==> src/rtl/pong_sound_fx.sv <==
// rtl/pong_sound_fx.sv - square-wave tone bursts for game events, one sample per audio tick
// Tones are sequenced by a small priority FSM; samples go out over a valid/ready handshake.
module pong_sound_fx #(
  parameter int SAMPLE_WIDTH = 16,
  parameter int AMPLITUDE    = 8000,
  parameter int PADDLE_HALF  = 50,
  parameter int WALL_HALF    = 100,
  parameter int SCORE_A_HALF = 40,
  parameter int SCORE_B_HALF = 30,
  parameter int PADDLE_DUR   = 4410,
  parameter int WALL_DUR     = 2205,
  parameter int SCORE_DUR    = 8820,
  parameter int CNT_WIDTH    = 16
) (
  input  logic                           clock,
  input  logic                           reset,
  input  logic                           audioClock,
  input  logic                           paddleHit,
  input  logic                           wallHit,
  input  logic                           scoreEvent,
  output logic signed [SAMPLE_WIDTH-1:0] sampleData,
  output logic                           sampleValid,
  input  logic                           sampleReady,
  output logic                           busy,
  output logic                           overrun
);

  typedef enum logic [2:0] {IDLE, PADDLE, WALL, SCORE_A, SCORE_B} state_t;

  localparam logic signed [SAMPLE_WIDTH-1:0] AMP_FULL = SAMPLE_WIDTH'(AMPLITUDE);
  localparam logic signed [SAMPLE_WIDTH-1:0] AMP_HALF = SAMPLE_WIDTH'(AMPLITUDE / 2);
  localparam logic [CNT_WIDTH-1:0] P_HALF  = CNT_WIDTH'(PADDLE_HALF);
  localparam logic [CNT_WIDTH-1:0] W_HALF  = CNT_WIDTH'(WALL_HALF);
  localparam logic [CNT_WIDTH-1:0] SA_HALF = CNT_WIDTH'(SCORE_A_HALF);
  localparam logic [CNT_WIDTH-1:0] SB_HALF = CNT_WIDTH'(SCORE_B_HALF);
  localparam logic [CNT_WIDTH-1:0] P_DUR   = CNT_WIDTH'(PADDLE_DUR);
  localparam logic [CNT_WIDTH-1:0] W_DUR   = CNT_WIDTH'(WALL_DUR);
  localparam logic [CNT_WIDTH-1:0] S_DUR   = CNT_WIDTH'(SCORE_DUR);
  localparam logic [CNT_WIDTH-1:0] ONE     = CNT_WIDTH'(1);

  state_t                         state, state_next, ev_state;
  logic [CNT_WIDTH-1:0]           halfCnt, halfCnt_next, durCnt, durCnt_next;
  logic [CNT_WIDTH-1:0]           ev_dur, cur_half, cur_dur;
  logic                           polarity, polarity_next;
  logic                           audioPrev, tick, accept;
  logic [1:0]                     ev_prio, cur_prio;
  logic signed [SAMPLE_WIDTH-1:0] mag, sample_next;

  assign tick = audioClock & ~audioPrev;
  assign busy = (state != IDLE);

  always_comb begin
    ev_state = IDLE;
    ev_prio  = 2'd0;
    ev_dur   = '0;
    if (scoreEvent) begin
      ev_state = SCORE_A;
      ev_prio  = 2'd3;
      ev_dur   = S_DUR;
    end else if (paddleHit) begin
      ev_state = PADDLE;
      ev_prio  = 2'd2;
      ev_dur   = P_DUR;
    end else if (wallHit) begin
      ev_state = WALL;
      ev_prio  = 2'd1;
      ev_dur   = W_DUR;
    end
  end

  always_comb begin
    cur_prio = 2'd0;
    cur_half = ONE;
    cur_dur  = ONE;
    case (state)
      PADDLE:  begin cur_prio = 2'd2; cur_half = P_HALF;  cur_dur = P_DUR; end
      WALL:    begin cur_prio = 2'd1; cur_half = W_HALF;  cur_dur = W_DUR; end
      SCORE_A: begin cur_prio = 2'd3; cur_half = SA_HALF; cur_dur = S_DUR; end
      SCORE_B: begin cur_prio = 2'd3; cur_half = SB_HALF; cur_dur = S_DUR; end
      default: ;
    endcase
  end

  assign accept = (ev_state != IDLE) && (ev_prio >= cur_prio);

  // Sample reflects pre-tick state; second half of a tone plays at half amplitude.
  always_comb begin
    mag         = (durCnt > (cur_dur >> 1)) ? AMP_FULL : AMP_HALF;
    sample_next = '0;
    if (state != IDLE)
      sample_next = polarity ? mag : -mag;
  end

  always_comb begin
    state_next    = state;
    halfCnt_next  = halfCnt;
    durCnt_next   = durCnt;
    polarity_next = polarity;
    if (accept) begin
      state_next    = ev_state;
      halfCnt_next  = '0;
      polarity_next = 1'b1;
      durCnt_next   = ev_dur;
    end else if (tick && state != IDLE) begin
      if (halfCnt == cur_half - ONE) begin
        halfCnt_next  = '0;
        polarity_next = ~polarity;
      end else begin
        halfCnt_next = halfCnt + ONE;
      end
      if (durCnt == ONE) begin
        case (state)
          SCORE_A: begin
            state_next    = SCORE_B;
            durCnt_next   = S_DUR;
            halfCnt_next  = '0;
            polarity_next = 1'b1;
          end
          default: state_next = IDLE;
        endcase
      end else begin
        durCnt_next = durCnt - ONE;
      end
    end
  end

  always_ff @(posedge clock or posedge reset) begin
    if (reset) begin
      state       <= IDLE;
      halfCnt     <= '0;
      durCnt      <= '0;
      polarity    <= 1'b1;
      audioPrev   <= 1'b0;
      sampleData  <= '0;
      sampleValid <= 1'b0;
      overrun     <= 1'b0;
    end else begin
      state     <= state_next;
      halfCnt   <= halfCnt_next;
      durCnt    <= durCnt_next;
      polarity  <= polarity_next;
      audioPrev <= audioClock;
      if (tick) begin
        sampleData  <= sample_next;
        sampleValid <= 1'b1;
        if (sampleValid && !sampleReady)
          overrun <= 1'b1;
      end else if (sampleValid && sampleReady) begin
        sampleValid <= 1'b0;
      end
    end
  end

endmodule

==> config.mk <==
export PLATFORM = ihp-sg13g2
export DESIGN_NAME = pong_sound_fx
export DESIGN_NICKNAME = d
export VERILOG_FILES = /design/src/rtl/pong_sound_fx.sv
export SDC_FILE = /design/constraint.sdc
export NUM_CORES = 1
export LEC_CHECK = 0
export BUFFER_PORTS_ARGS = -buffer_cell sg13g2_buf_1
export CORE_UTILIZATION = 62
export CTS_BUF_LIST = sg13g2_buf_4
export DETAILED_ROUTE_END_ITERATION = 8
export HOLD_SLACK_MARGIN = 0.06
export PLACE_DENSITY = 0.92
export SETUP_SLACK_MARGIN = 0.4
export SLEW_MARGIN = 0
export SYNTH_ARGS = -nofsm -noshare
export SYNTH_HDL_FRONTEND = slang
export SYNTH_SLANG_ARGS = --single-unit
==> constraint.sdc <==
create_clock -name clock -period 1.85 [get_ports clock]
set_input_delay 0.185 -clock clock [delete_from_list [all_inputs] [get_ports clock]]
set_output_delay 0.185 -clock clock [all_outputs]
set_load 0.02 [all_outputs]
==> ihp-sg13g2_excerpts/config.mk <==
# From ihp-sg13g2/config.mk (excerpt)
# The design's config.mk overrides what is set with ?=.
export DONT_USE_CELLS += \
sg13g2_lgcp_1 \
sg13g2_sighold \
sg13g2_slgcp_1 \
sg13g2_dfrbp_2
export MIN_ROUTING_LAYER    ?= Metal2
export MAX_ROUTING_LAYER    ?= Metal5
==> ihp-sg13g2_excerpts/tech.lef <==
# From ihp-sg13g2/lef/sg13g2_tech.lef (excerpt)
LAYER Metal1
  TYPE ROUTING ;
  DIRECTION HORIZONTAL ;
  PITCH 0.42 ;
  WIDTH 0.16 ;
END Metal1
LAYER Metal2
  TYPE ROUTING ;
  DIRECTION VERTICAL ;
  PITCH 0.48 ;
  WIDTH 0.20 ;
END Metal2
LAYER Metal3
  TYPE ROUTING ;
  DIRECTION HORIZONTAL ;
  PITCH 0.42 ;
  WIDTH 0.20 ;
END Metal3
LAYER Metal4
  TYPE ROUTING ;
  DIRECTION VERTICAL ;
  PITCH 0.48 ;
  WIDTH 0.20 ;
END Metal4
LAYER Metal5
  TYPE ROUTING ;
  DIRECTION HORIZONTAL ;
  PITCH 0.42 ;
  WIDTH 0.20 ;
END Metal5
# From ihp-sg13g2/lef/sg13g2_stdcell.lef (excerpt)
SITE CoreSite
  CLASS CORE ;
  SIZE 0.48 BY 3.78 ;
END CoreSite
==> ihp-sg13g2_excerpts/setRC.tcl <==
# From ihp-sg13g2/setRC.tcl (excerpt)
# Resistance in kohm and capacitance in pF, per um of wire. Final timing uses extracted values instead.
set_layer_rc -layer Metal2 -resistance 2.53519E-03 -capacitance 1.69121E-04
set_layer_rc -layer Metal3 -resistance 1.54329E-03 -capacitance 1.82832E-04
set_layer_rc -layer Metal4 -resistance 6.31424E-04 -capacitance 1.66454E-04
set_layer_rc -layer Metal5 -resistance 6.84051E-04 -capacitance 8.57431E-05
set_wire_rc -signal -resistance 2.07259E-03 -capacitance 1.73072E-04
set_wire_rc -clock -resistance 2.48603E-03 -capacitance 1.44812E-04
==> ihp-sg13g2_excerpts/cells.lib <==
/* An excerpt, not the whole library; the values are those that the flow read. Cells: for some kinds
   of gate, the type with the most instances after synthesis of the first run. It also covers part
   of the worst setup path after synthesis of the first run. Some of that path's arcs have their
   delay table, with only the index points near the path's slews and loads. Other cells, attributes
   and tables are omitted. */
/* ihp-sg13g2/lib/sg13g2_stdcell_typ_1p20V_25C.lib */
library (sg13g2_stdcell_typ_1p20V_25C) {
  delay_model : table_lookup;
  capacitive_load_unit (1,pf);
  leakage_power_unit : "1pW";
  time_unit : "1ns";
  voltage_unit : "1V";
  input_threshold_pct_fall : 50;
  input_threshold_pct_rise : 50;
  nom_temperature : 25;
  nom_voltage : 1.2;
  output_threshold_pct_fall : 50;
  output_threshold_pct_rise : 50;
  slew_lower_threshold_pct_fall : 20;
  slew_lower_threshold_pct_rise : 20;
  slew_upper_threshold_pct_fall : 80;
  slew_upper_threshold_pct_rise : 80;
  operating_conditions (sg13g2_stdcell_typ_1p20V_25C) {
    process : 1;
    temperature : 25;
    voltage : 1.2;
  }
  lu_table_template (TIMING_DELAY_7x7ds1) {
    variable_1 : input_net_transition;
    variable_2 : total_output_net_capacitance;
  }
  cell (sg13g2_buf_2) {
    area : 9.072;
    pin (X) {
      direction : "output";
      function : "A";
      timing () {
        related_pin : "A";
        timing_sense : positive_unate;
        timing_type : combinational;
        cell_rise (TIMING_DELAY_7x7ds1) {
          index_1 ("0.0186, 0.0966");
          index_2 ("0.001, 0.0468");
          values ( \
            "0.0560683, 0.126202", \
            "0.0935084, 0.164723" \
          );
        }
      }
    }
    pin (A) {
      direction : "input";
      capacitance : 0.00261926;
    }
  }
  cell (sg13g2_dfrbpq_1) {
    area : 48.9888;
    cell_leakage_power : 510.516;
    pin (Q) {
      direction : "output";
      function : "IQ";
      timing () {
        related_pin : "CLK";
        timing_sense : non_unate;
        timing_type : rising_edge;
        cell_fall (TIMING_DELAY_7x7ds1) {
          index_1 ("0.0186, 0.0966, 0.174");
          index_2 ("0.001, 0.0234");
          values ( \
            "0.154285, 0.209118", \
            "0.191894, 0.246853", \
            "0.217177, 0.272107" \
          );
        }
      }
    }
    pin (CLK) {
      direction : "input";
      capacitance : 0.00276968;
    }
    pin (D) {
      direction : "input";
      capacitance : 0.00141962;
    }
    pin (RESET_B) {
      direction : "input";
      capacitance : 0.00508666;
    }
    ff (IQ,IQN) {
      clear : "RESET_B'";
      clocked_on : "CLK";
      next_state : "D";
    }
  }
  cell (sg13g2_nor2_1) {
    area : 7.2576;
    cell_leakage_power : 82.9235;
    pin (Y) {
      direction : "output";
      function : "!(A+B)";
    }
    pin (A) {
      direction : "input";
      capacitance : 0.00304068;
    }
    pin (B) {
      direction : "input";
      capacitance : 0.00291906;
    }
  }
  cell (sg13g2_nor4_1) {
    area : 10.8864;
    pin (Y) {
      direction : "output";
      function : "!(A+B+C+D)";
      timing () {
        related_pin : "D";
        timing_sense : negative_unate;
        timing_type : combinational;
        cell_rise (TIMING_DELAY_7x7ds1) {
          index_1 ("0.0186, 0.0966");
          index_2 ("0.001, 0.0234");
          values ( \
            "0.0712824, 0.340684", \
            "0.0957404, 0.36616" \
          );
        }
      }
    }
    pin (A) {
      direction : "input";
      capacitance : 0.00298675;
    }
    pin (B) {
      direction : "input";
      capacitance : 0.003003;
    }
    pin (C) {
      direction : "input";
      capacitance : 0.00297233;
    }
    pin (D) {
      direction : "input";
      capacitance : 0.00283259;
    }
  }
  cell (sg13g2_o21ai_1) {
    area : 9.072;
    cell_leakage_power : 126.64;
    pin (Y) {
      direction : "output";
      function : "!((A1+A2)*B1)";
    }
    pin (A1) {
      direction : "input";
      capacitance : 0.00337155;
    }
    pin (A2) {
      direction : "input";
      capacitance : 0.0033406;
    }
    pin (B1) {
      direction : "input";
      capacitance : 0.00320963;
    }
  }
  cell (sg13g2_or4_1) {
    area : 14.5152;
    pin (X) {
      direction : "output";
      function : "(A+B+C+D)";
      timing () {
        related_pin : "A";
        timing_sense : positive_unate;
        timing_type : combinational;
        cell_fall (TIMING_DELAY_7x7ds1) {
          index_1 ("0.0186, 0.0966, 0.174");
          index_2 ("0.001, 0.0234");
          values ( \
            "0.186325, 0.273292", \
            "0.21251, 0.299456", \
            "0.231399, 0.318971" \
          );
        }
      }
    }
    pin (A) {
      direction : "input";
      capacitance : 0.00258785;
    }
    pin (B) {
      direction : "input";
      capacitance : 0.00249715;
    }
    pin (C) {
      direction : "input";
      capacitance : 0.00246439;
    }
    pin (D) {
      direction : "input";
      capacitance : 0.00238229;
    }
  }
}
# After elaboration in Yosys (flattened, before gate mapping)
# Cells that the tools add are included.
# classes
n_eq_ne	7
mux	35
n_addsub	4
n_lt_le_gt_ge	2
n_bitwise	3
n_reduce_logical	14
# ops
operator	count
$mux 16	11
$pmux 14 s3	1
$sub 16x1->16 const B	2
$pmux 7 s4	1
$mux 13	2
$add 16x1->16 const B	1
$eq 16x1->1 const B	1
$eq 16x16->1	1
$gt 16x15->1	1
$neg 13->16	1
$mux 3	5
$mux 14	1
$mux 12	1
$mux 1	8
$mux 2	4
$eq 3x2->1 const B	2
$pmux 2 s3	1
$reduce_and 2->1	3
$reduce_bool 2->1	3
$reduce_bool 3->1	2
$logic_and 1x1->1	4
$eq 3x1->1 const B	1
$eq 3x3->1 const B	1
$ne 3x2->1 const B	1
other kinds (5)	6
# totals
word_cells	73
in_bits	7
output_inout_bits	19
regBits	55

# Depth between registers and ports, before layout
# Gate-level depths: netlist of the first run.
# depth
ltp_word	9
mapped_depth	10
ltp_nobuf	7

# Worst setup path after synthesis of the first run
# Ideal clock, no wire load.
# synth_timing
path_type	reg-to-reg
startpoint	register durCnt[8]
endpoint	register durCnt[6]
slack_ns	0.363
arrival_time_ns	1.360
path_stages_with_launch	11
setup_time_ns	0.127
period_less_slack_ns	1.487
t_required_ns	1.723
path_buffers	3
path_cell_list	dfrbpq_1 or4_1 nor4_1 and4_1 buf_2 a21o_1 buf_4 or2_1 buf_2 o21ai_1 a22oi_1
# synth_via
elab_chain_cells	4
elab_cells_between_ends	6
classes_between	2 x eq/ne; 3 x mux; 1 x reduce/logical
# synth_rtl
item	line	source
start: declaration	42	logic [CNT_WIDTH-1:0] halfCnt, halfCnt_next, durCnt, durCnt_next;
start signal: assignment	140	durCnt <= durCnt_next;
$eq 16x1->1 (*)	111	if (durCnt == ONE) begin
$mux 16	111	
$mux 16	104	end else if (tick && state != IDLE) begin
$mux 16	99	if (accept) begin
# Every way passes the cells marked *; elsewhere a longest branch is shown, timed or not. The select of a mux whose other input is x is not followed.
# A chain may end at the register's enable or synchronous reset.

# Worst setup path after layout of the first run
# layout_timing
startpoint	register state[2]
endpoint	register sampleData[7]
# layout_via
elab_chain_cells	8
elab_cells_between_ends	12
classes_between	1 x add/sub; 1 x order compare; 4 x eq/ne; 4 x mux; 2 x reduce/logical
# layout_rtl
item	line	source
start: declaration	41	state_t state, state_next, ev_state;
start signal: assignment	138	state <= state_next;
$eq 3x2->1 or $eq 3x3->1 (tied branches)	75	case (state)
$reduce_or 2->1 (no line)	n/a	
$pmux 14 s3	75	
$gt 16x15->1	88	mag = (durCnt > (cur_dur >> 1)) ? AMP_FULL : AMP_HALF;
$mux 13	88	
$neg 13->16	91	sample_next = polarity ? mag : -mag;
$mux 16	91	
$mux 16 (*)	90	if (state != IDLE)
end signal: assignment	144	sampleData <= sample_next;
end: declaration	21	output logic signed [SAMPLE_WIDTH-1:0] sampleData,
# Every way passes the cells marked *; elsewhere a longest branch is shown, timed or not.

# The excerpt's cells in the synthesized netlist of the first run
# synth_cell_usage
lib_cell	count	area_um2
dfrbpq_1	45	2204.5
nor2_1	45	326.6
o21ai_1	35	317.5
nor4_1	10	108.9
or4_1	6	87.1
buf_2	4	36.3
types not in the excerpt (27)	240	2431.1
total	385	5511.9

# Cell delays on the worst setup path before layout of the first run
# Ideal clock, no wire load.
# synth_launch
path_type	reg-to-reg
launch_clock_arrival_ns	0.0000
# synth_arcs
lib_cell	arc	edge_in_out	input_slew_ns	load_pF	arc_delay_ns
dfrbpq_1	CLK -> Q	rise -> fall	0.0000	0.0224	0.1977
or4_1	A -> X	fall -> fall	0.0759	0.0060	0.2250
nor4_1	D -> Y	fall -> rise	0.0518	0.0056	0.1376
and4_1	B -> X	rise -> rise	0.1583	0.0027	0.1821
buf_2	A -> X	rise -> rise	0.0400	0.0211	0.0973
a21o_1	A2 -> X	rise -> rise	0.0547	0.0039	0.1091
buf_4	A -> X	rise -> rise	0.0332	0.0330	0.1049
or2_1	A -> X	rise -> rise	0.0500	0.0027	0.0762
buf_2	A -> X	rise -> rise	0.0231	0.0197	0.0869
o21ai_1	A2 -> Y	rise -> fall	0.0514	0.0030	0.0582
a22oi_1	A2 -> Y	fall -> rise	0.0737	0.0014	0.0851
# synth_capture
arrival_time_ns	1.3600
t_required_ns	1.7226
slack_ns	0.3625

==> results of run 1 <==
[layout make-up]
| class | count | area [sq um] |
|---|---|---|
| clock buffers | 9 | 131 |
| clock inverters | 3 | 16.3 |
| fillers | 229 | 1520 |
| inverters | 19 | 105 |
| multi-input cells | 296 | 3270 |
| flip-flops and latches | 45 | 2220 |
| tie cells | 5 | 36.3 |
| repair buffers | 126 | 1200 |
[worst paths after layout]
check                                 from             to  slack (ns)  cells after the start
worst max register to register    state[2]  sampleData[7]        0.05                     11
max in group asynchronous            reset    sampleValid        0.95                      4
worst min register to register     overrun        overrun        0.31                      1
worst max-delay path              state[2]  sampleData[7]        0.05                     11
worst min-delay path            scoreEvent      durCnt[3]        0.17                      2
min in group asynchronous            reset       state[2]        0.29                      2
[stage by stage]
step / worst slack, ns / cells / utilization [%] / power, W
detailed placement: 0.118 / 425 / 68.2 / 0.00212
floorplan: 0.400 / 389 / - / 0.00194
finish: 0.0497 / 503 / 82.1 / 0.00292
global route: 0.0540 / 503 / 82.1 / 0.00298
global placement: 0.169 / 425 / 68.2 / 0.00209
CTS: 0.308 / 473 / 76.3 / 0.00263
[sequential cells by signal, indices dropped and copies added (netlist names)]
register     cells
audioPrev        1
durCnt          16
halfCnt         16
overrun          1
polarity         1
sampleData       6
sampleValid      1
state            3
[critical path, stage by stage, from the launching register on]
cell and delay, ns:
dfrbpq_2 0.24, buf_8 0.09, buf_2 0.10, nand2b_1 0.11, buf_1 0.15, o21ai_1 0.15, a22oi_1 0.12, a21o_1 0.15
a221oi_1 0.23, buf_2 0.16, a22oi_1 0.10, nand3_1 0.08
[metal layers]
layer	global-route usage, %	wire length, um
Metal2	30.4	6930
Metal4	3.15	4490
Metal3	16.2	7120
Metal5	0	234
[cell families after synthesis]
family	Yosys count	share of synthesized area (%)
flip-flops	45	40.0
AND/OR/NAND/NOR	176	29.0
other	1	0.132
buffers and inverters	43	5.60
multiplexers	4	1.32
XOR/XNOR	21	5.53
AO/OA/AOI/OAI	95	18.4
[cells in the final DEF, fill, tap and decap left out, types with 14 or more instances in the layout]
cell and count:
dfrbpq_1 39, nor2_1 34, buf_2 25, nand3_1 14
buf_1 85, o21ai_1 35, inv_1 21, nand2_1 20
a21o_1 18
[cells in the mapped netlist (all sizes together)]
cell type,number
dfrbpq,45
and4,1
and2,7
mux2,4
buf,24
a21o,20
a221oi,13
nor4,11
nand2,26
a21oi,21
nor2b,9
or4,6
nand4,6
nand3,14
a22oi,6
xnor2,11
or2,12
and3,4
inv,19
tielo,1
nor2,45
xor2,10
or3,2
nor3,16
nand3b,5
nand2b,12
o21ai,35
[report_power, final]
group	total [W]	switching, W	internal (W)
Clock	0.000441	0.000257	0.000184
Sequential	0.00151	0.0000890	0.00142
Combinational	0.000960	0.000577	0.000383
[what timing repair did]
action / in CTS / in global routing
setup buffers: 35 / 30
endpoints found under the hold margin: 1 / 0
pin swaps: 27 / 38
hold buffers: 1 / 0
setup endpoints to repair: 40 / 40
gates resized for setup: 46 / 52
==> impl_metrics.ini, run 1 <==
[logic_synthesis]
synthTopCellsByArea = dfrbpq_1 40%, nor2_1 5.9%, o21ai_1 5.8%, a21o_1 4.6%, a21oi_1 3.5%
yosys.area.top_type_share_pct = 40.0
synth-seq-area-share_pct = 40.0
syn_avg_cell_area_sq_um = 14.3
yosysWarnings = 1
ys_ff_latch = 45
ys_types = 33
netlist_area_sq_um = 5510
synth_area_leader_cell = dfrbpq_1
syn_inst = 385

[sta]
tns_ns = 0
drv_fanout = 0
setup_viol = 0
hold_violations = 0
period_needed_ns = 1.80
final-max-slew-violation-count = 0
worstMarginPinSlew_ns = 0.338
hold_slack_ns = 0.170
fin_crit_sh_pct = 97.3
rsz0062_at_grt = true
fin_skew_ns = 0.0215
relSlewSlack_pct = 86.5
fmax_ghz = 0.555

[place]
dpl_cell_area_sq_um = 5800
dp_hpwl_um = 8610
place_congestion = 0.528
io_buffers = 20

[floorplan]
io_pins = 26
die_area_sq_um = 16700
coreArea_sq_um = 8490
start_util_pct = 64.9
n_tap_cell = 0
die_x_um = 129
num_rows = 24
die_h_um = 129

[finish]
nets = 509
postLayoutCellArea_sq_um = 6970
diodes = 0
synthToLayoutAreaGrowth_pct = 26.5
drive_gt1_share_pct = 22.3

[critical_path]
end_kind = flip-flop
critPathLaunchType = flip-flop
crit_fanout = 4
worstSetupPathType = flip-flop to flip-flop
worstPathRequired_ns = 1.96
arrival_ns = 1.91

[clock_tree]
cts_htree_levels = 3
clk_pin_slew_ns = 0.07
cts_tree = done
cts-buffers-inserted = 9
worstSkewPairLatency_ns = 0.26
max-clock-path-buffers = 2
cts-root-buf = buf_4
cts.sinks = 45

[grt]
track_usage_pct = 11.9
grt_pass1_wl_um = 22100
grt_max_degree = 9
first_global_vias = 3413
antenna_found_initial = 0
grt-ovfl-total = 0

[route]
avgViaCountPerCell = 8.35
drt-pass1-iter-count = 5
finalWirelength_um = 18800
drc = 0
drtAntennaViolNets = 0
routedWlPerCell_um = 37.3
dr_total_vias = 4201
first_iter_violations = 689

[worst_hold_path]
hold_class = primary input to flip-flop

[power]
vdd_ir_drop_max_mv = 3.40
p_per_area_nw_per_um2 = 418
p_leak_nw = 162

[status]
outcome = complete, no violations

[flow_run]
maxCapViolations = 0
(Power assumes the default switching activity.)
==> inputs of run 2 (changes only) <==
--- a/config.mk
+++ b/config.mk
@@ -8,10 +8,11 @@
 export BUFFER_PORTS_ARGS = -buffer_cell sg13g2_buf_1
 export CORE_UTILIZATION = 62
 export CTS_BUF_LIST = sg13g2_buf_4
+export CTS_CLUSTER_DIAMETER = 60
 export DETAILED_ROUTE_END_ITERATION = 8
 export HOLD_SLACK_MARGIN = 0.06
 export PLACE_DENSITY = 0.92
-export SETUP_SLACK_MARGIN = 0.4
+export SETUP_SLACK_MARGIN = 0.5
 export SLEW_MARGIN = 0
 export SYNTH_ARGS = -nofsm -noshare
 export SYNTH_HDL_FRONTEND = slang
==> impl_metrics.ini, run 2 (synthesized netlist as in run 1, its figures left out) <==
[sta]
period_needed_ns = 1.72
hold_violations = 0
fin_crit_sh_pct = 93.2
fin_skew_ns = 0.0101
relSlewSlack_pct = 88.2
worstMarginPinSlew_ns = 0.297
drv_fanout = 0
rsz0062_at_grt = true
final-max-slew-violation-count = 0
setup_viol = 0
fmax_ghz = 0.580
tns_ns = 0

[route]
drt-pass1-iter-count = 5
routedWlPerCell_um = 32.3
drc = 0
finalWirelength_um = 15800
drtAntennaViolNets = 0
dr_total_vias = 3749
avgViaCountPerCell = 7.68
first_iter_violations = 600

[floorplan]
die_area_sq_um = 16700
die_x_um = 129
die_h_um = 129
start_util_pct = 64.9
coreArea_sq_um = 8490
io_pins = 26
n_tap_cell = 0
num_rows = 24

[grt]
track_usage_pct = 10.8
antenna_found_initial = 0
grt-ovfl-total = 0
first_global_vias = 3180
grt_max_degree = 9
grt_pass1_wl_um = 20200

[worst_hold_path]
hold_class = primary input to flip-flop

[place]
dp_hpwl_um = 8560
io_buffers = 20
dpl_cell_area_sq_um = 5750
place_congestion = 0.527

[clock_tree]
cts-buffers-inserted = 9
clk_pin_slew_ns = 0.05
cts.sinks = 45
cts_htree_levels = 3
max-clock-path-buffers = 2
cts-root-buf = buf_4
cts_tree = done
worstSkewPairLatency_ns = 0.23

[critical_path]
worstPathRequired_ns = 1.95
crit_fanout = 4
worstSetupPathType = flip-flop to flip-flop
arrival_ns = 1.83
critPathLaunchType = flip-flop
end_kind = flip-flop

[status]
outcome = complete, no violations

[finish]
synthToLayoutAreaGrowth_pct = 25.8
final_common_cell = buf_1
nets = 491
postLayoutCellArea_sq_um = 6940
top_regs = durCnt x16, halfCnt x16, sampleData x6
layout_common_cells = 66 x buf_1, 37 x dfrbpq_1, 35 x o21ai_1
diodes = 0
drive_gt1_share_pct = 24.6

[flow_run]
maxCapViolations = 0

[power]
p_leak_nw = 160
p_per_area_nw_per_um2 = 409
vdd_ir_drop_max_mv = 3.93
[run 2: cell count changes in the layout (fill, tap and decap cells not counted), moves of 3 or more]
| cell | delta |
|---|---|
| buf_1 | -19 |
| buf_8 | +5 |
| buf_4 | -3 |
| inv_1 | +3 |
| nor2_1 | -3 |
| nor2_2 | +3 |
[run 2: layout make-up]
cell class | count | area [sq um]
multi-input cells | 296 | 3280
flip-flops and latches | 45 | 2220
clock buffers | 9 | 131
repair buffers | 108 | 1130
inverters | 19 | 109
fillers | 271 | 1550
tie cells | 5 | 36.3
clock inverters | 6 | 32.7
[run 2: critical path: stages, from the launching register on]
cell      delay [ns]
dfrbpq_2        0.20
or4_1           0.24
nor4_2          0.24
and4_2          0.26
buf_2           0.10
buf_8           0.07
nand2b_1        0.08
o21ai_1         0.09
buf_1           0.13
or4_1           0.09
a22oi_1         0.09
[run 2: routing by layer]
layer	vias up	GRT usage [%]	wire [um]	share of wire, %
Metal1	1587	-	-	-
Metal2	1717	28.7	6980	44
Metal3	431	15.0	6110	39
Metal4	14	1.37	2630	17
Metal5	-	0	65	0.41
[run 2: worst paths after layout]
check | startpoint | to | slack (ns) | cells past startpoint
max reg2reg | durCnt[9] | halfCnt[3] | 0.13 | 10
max | durCnt[9] | halfCnt[3] | 0.13 | 10
max in group asynchronous | reset | durCnt[0] | 1.01 | 4
min | sampleReady | sampleValid | 0.22 | 3
min in group asynchronous | reset | state[0] | 0.31 | 2
min reg2reg | overrun | overrun | 0.29 | 1
[run 2: per-stage QoR]
stage	power, W	utilization [%]	cells	hold WS [ns]	setup WS [ns]
3_3_place_gp	0.00208	67.7	417	0.271	0.262
2_1_floorplan	0.00196	-	389	0.217	0.429
3_5_place_dp	0.00211	67.7	417	0.278	0.189
6_report	0.00283	81.7	488	0.219	0.125
4_1_cts	0.00264	76.6	473	0.171	0.388
5_1_grt	0.00293	81.7	488	0.193	0.0607
[run 2: timing repair]
item | CTS | global route
pin swaps | 37 | 42
hold buffers | 1 | 0
endpoints found under the hold margin | 1 | 0
resized for setup | 55 | 55
setup buffers | 40 | 15
setup endpoints to repair | 40 | 40
[run 2: power breakdown]
group | switching [W] | internal [W]
clock network | 0.000231 | 0.000189
logic | 0.000518 | 0.000384
registers | 0.0000847 | 0.00143
==> inputs of run 3 (changes only) <==
--- a/config.mk
+++ b/config.mk
@@ -5,14 +5,16 @@
 export SDC_FILE = /design/constraint.sdc
 export NUM_CORES = 1
 export LEC_CHECK = 0
+export ABC_AREA = 1
 export BUFFER_PORTS_ARGS = -buffer_cell sg13g2_buf_1
-export CORE_UTILIZATION = 62
+export CORE_UTILIZATION = 61
 export CTS_BUF_LIST = sg13g2_buf_4
 export CTS_CLUSTER_DIAMETER = 60
 export DETAILED_ROUTE_END_ITERATION = 8
 export HOLD_SLACK_MARGIN = 0.06
-export PLACE_DENSITY = 0.92
+export PLACE_DENSITY = 0.91
 export SETUP_SLACK_MARGIN = 0.5
+export SKIP_LAST_GASP = 1
 export SLEW_MARGIN = 0
 export SYNTH_ARGS = -nofsm -noshare
 export SYNTH_HDL_FRONTEND = slang
==> impl_metrics.ini, run 3 <==
[sta]
drv_fanout = 0
setup_slack_ns = 0.206
fin_skew_ns = 0.00856
fmax_ghz = 0.608
period_needed_ns = 1.64
hold_violations = 0
tns_ns = 0
rsz0062_at_grt = true
final-max-slew-violation-count = 0
fin_crit_sh_pct = 88.9
worstMarginPinSlew_ns = 0.258
relSlewSlack_pct = 89.7
setup_viol = 0

[route]
finalWirelength_um = 12600
dr_total_vias = 3259
first_iter_violations = 412
drc = 0
avgViaCountPerCell = 6.73
drtAntennaViolNets = 0
drt-pass1-iter-count = 4
routedWlPerCell_um = 26.1

[floorplan]
die_area_sq_um = 16000
coreArea_sq_um = 7890
io_pins = 26
num_rows = 23
die_h_um = 126
n_tap_cell = 0
die_x_um = 126
start_util_pct = 64.5

[critical_path]
rrSetupSlack_ns = 0.21
critical_path.cell_chain = inv_4 > nand3_1 > buf_1 > buf_1 > buf_1 > buf_1 > buf_2 > inv_4 > nor2_2 > a21oi_2 > nand3_1 > o21ai_1 > a21oi_1
slowest_stage = nand3_1
critical_path.top_delay_family = buffers and inverters
worstPathRequired_ns = 1.96
worstSetupPathType = flip-flop to flip-flop
crit_buf_inv = 7
slowest_delay_ns = 0.23
crit_fanout = 5
end_kind = flip-flop
cp_common_cell = buf_1
arrival_ns = 1.76
critPathLaunchType = flip-flop

[clock_tree]
clk_pin_slew_ns = 0.05
cts-root-buf = buf_4
cts_htree_levels = 3
cts_tree = done
worstSkewPairLatency_ns = 0.23
cts.sinks = 45
max-clock-path-buffers = 2
cts-buffers-inserted = 9

[logic_synthesis]
yosysMostFrequentCell = nand2_1
synthTopCellsByArea = dfrbpq_1 43%, nand2_1 9.1%, nor2_1 7.6%, o21ai_1 6.1%, inv_1 5.5%
synth_area_leader_cell = dfrbpq_1
ys_ff_latch = 45
ys_types = 30
synth_flop_cell = dfrbpq_1
yosys-top-cells-count = 64 x nand2_1, 53 x nor2_1, 51 x inv_1
yosysWarnings = 1
netlist_area_sq_um = 5090
yosys.area.top_type_share_pct = 43.3
synth-seq-area-share_pct = 43.3
syn_inst = 387
syn_avg_cell_area_sq_um = 13.1

[place]
dpl_cell_area_sq_um = 5240
io_buffers = 20
pre_cts_ws_ns = 0.222
place_congestion = 0.481
dp_hpwl_um = 7260

[grt]
grt-ovfl-total = 0
antenna_found_initial = 0
grt_max_degree = 9
grt_pass1_wl_um = 17200
first_global_vias = 2832
track_usage_pct = 9.56

[finish]
postLayoutCellArea_sq_um = 6350
synthToLayoutAreaGrowth_pct = 24.8
nets = 490
final_common_cell = buf_1
diodes = 0
drive_gt1_share_pct = 26.9
layout_common_cells = 70 x buf_1, 51 x inv_1, 51 x nand2_1
final_core_utilization_pct = 80.5
top_regs = durCnt x16, halfCnt x16, sampleData x6

[flow_run]
maxCapViolations = 0

[power]
p_leak_nw = 150
p_per_area_nw_per_um2 = 547
vdd_ir_drop_max_mv = 6.22

[worst_hold_path]
hold_class = primary input to flip-flop

[status]
outcome = complete, no violations
run 3: cell types whose count changed after synthesis, moves of 8 or more:
| cell | delta |
|---|---|
| xor2_1 | -9 |
| a21o_1 | -17 |
| nand2_1 | +39 |
| inv_1 | +33 |
| a221oi_1 | -12 |
| nor2_1 | +8 |
| or2_1 | -12 |
run 3: layout make-up:
type	instances	area, sq um
repair buffers	94	893
tie cells	5	36.3
flip-flops and latches	45	2210
fillers	264	1540
multi-input cells	270	2710
inverters	58	352
clock inverters	3	16.3
clock buffers	9	131
run 3: path summary, 6_finish.rpt:
path / start / end / cells past startpoint
min in group asynchronous: reset / durCnt[4] / 2
worst min-delay path: sampleReady / sampleValid / 3
worst max-delay path: state[2] / durCnt[15] / 13
worst max register to register: state[2] / durCnt[15] / 13
worst min register to register: overrun / overrun / 1
max in group asynchronous: reset / sampleData[6] / 4
run 3: worst register-to-register path, stage by stage (launching register included):
cell and delay (ns):
dfrbpq_2 0.21, inv_4 0.04, nand3_1 0.23, buf_1 0.13
buf_1 0.07, buf_1 0.07, buf_1 0.07, buf_2 0.09
inv_4 0.03, nor2_2 0.04, a21oi_2 0.17, nand3_1 0.18
o21ai_1 0.15, a21oi_1 0.05
run 3: metrics by stage:
step | cells | hold WS, ns | total power [W]
after floorplan | 391 | 0.217 | 0.00239
after CTS | 471 | 0.155 | 0.00320
after detailed placement | 413 | 0.276 | 0.00262
after global placement | 413 | 0.273 | 0.00258
final | 484 | 0.162 | 0.00347
after global routing | 484 | 0.148 | 0.00363
run 3: per-layer routing:
layer	global-route usage (%)	part of all wire [%]	vias to the layer above	wire length, um
Metal1	-	-	1472	-
Metal2	25.4	45	1467	5660
Metal3	13.1	39	310	4900
Metal4	1.44	16	10	2040
Metal5	0	0.26	-	33
run 3: power by group:
| part | internal, W | switching [W] |
|---|---|---|
| registers | 0.00155 | 0.000136 |
| logic | 0.000521 | 0.000855 |
| clock network | 0.000184 | 0.000223 |
| total | 0.00226 | 0.00121 |
run 3: cells by family (layout without fill, tap and decap cells):
group | count (synthesis) | after routing | share of synthesized area [%]
buffers and inverters | 71 | 164 | 9.24
other | 1 | 5 | 0.143
DFF | 45 | 45 | 43.3
and+or+nand+nor | 192 | 192 | 31.8
xor gates and xnor gates | 9 | 9 | 2.57
AOI/OAI and AO/OA | 69 | 69 | 12.9
run 3: what timing repair did:
action,in CTS,in global routing
pin swaps,25,32
gates resized for setup,54,51
cloned,0,0
setup buffers,45,13
hold buffers,1,0
setup endpoints to repair,40,40
endpoints found under the hold margin,1,0
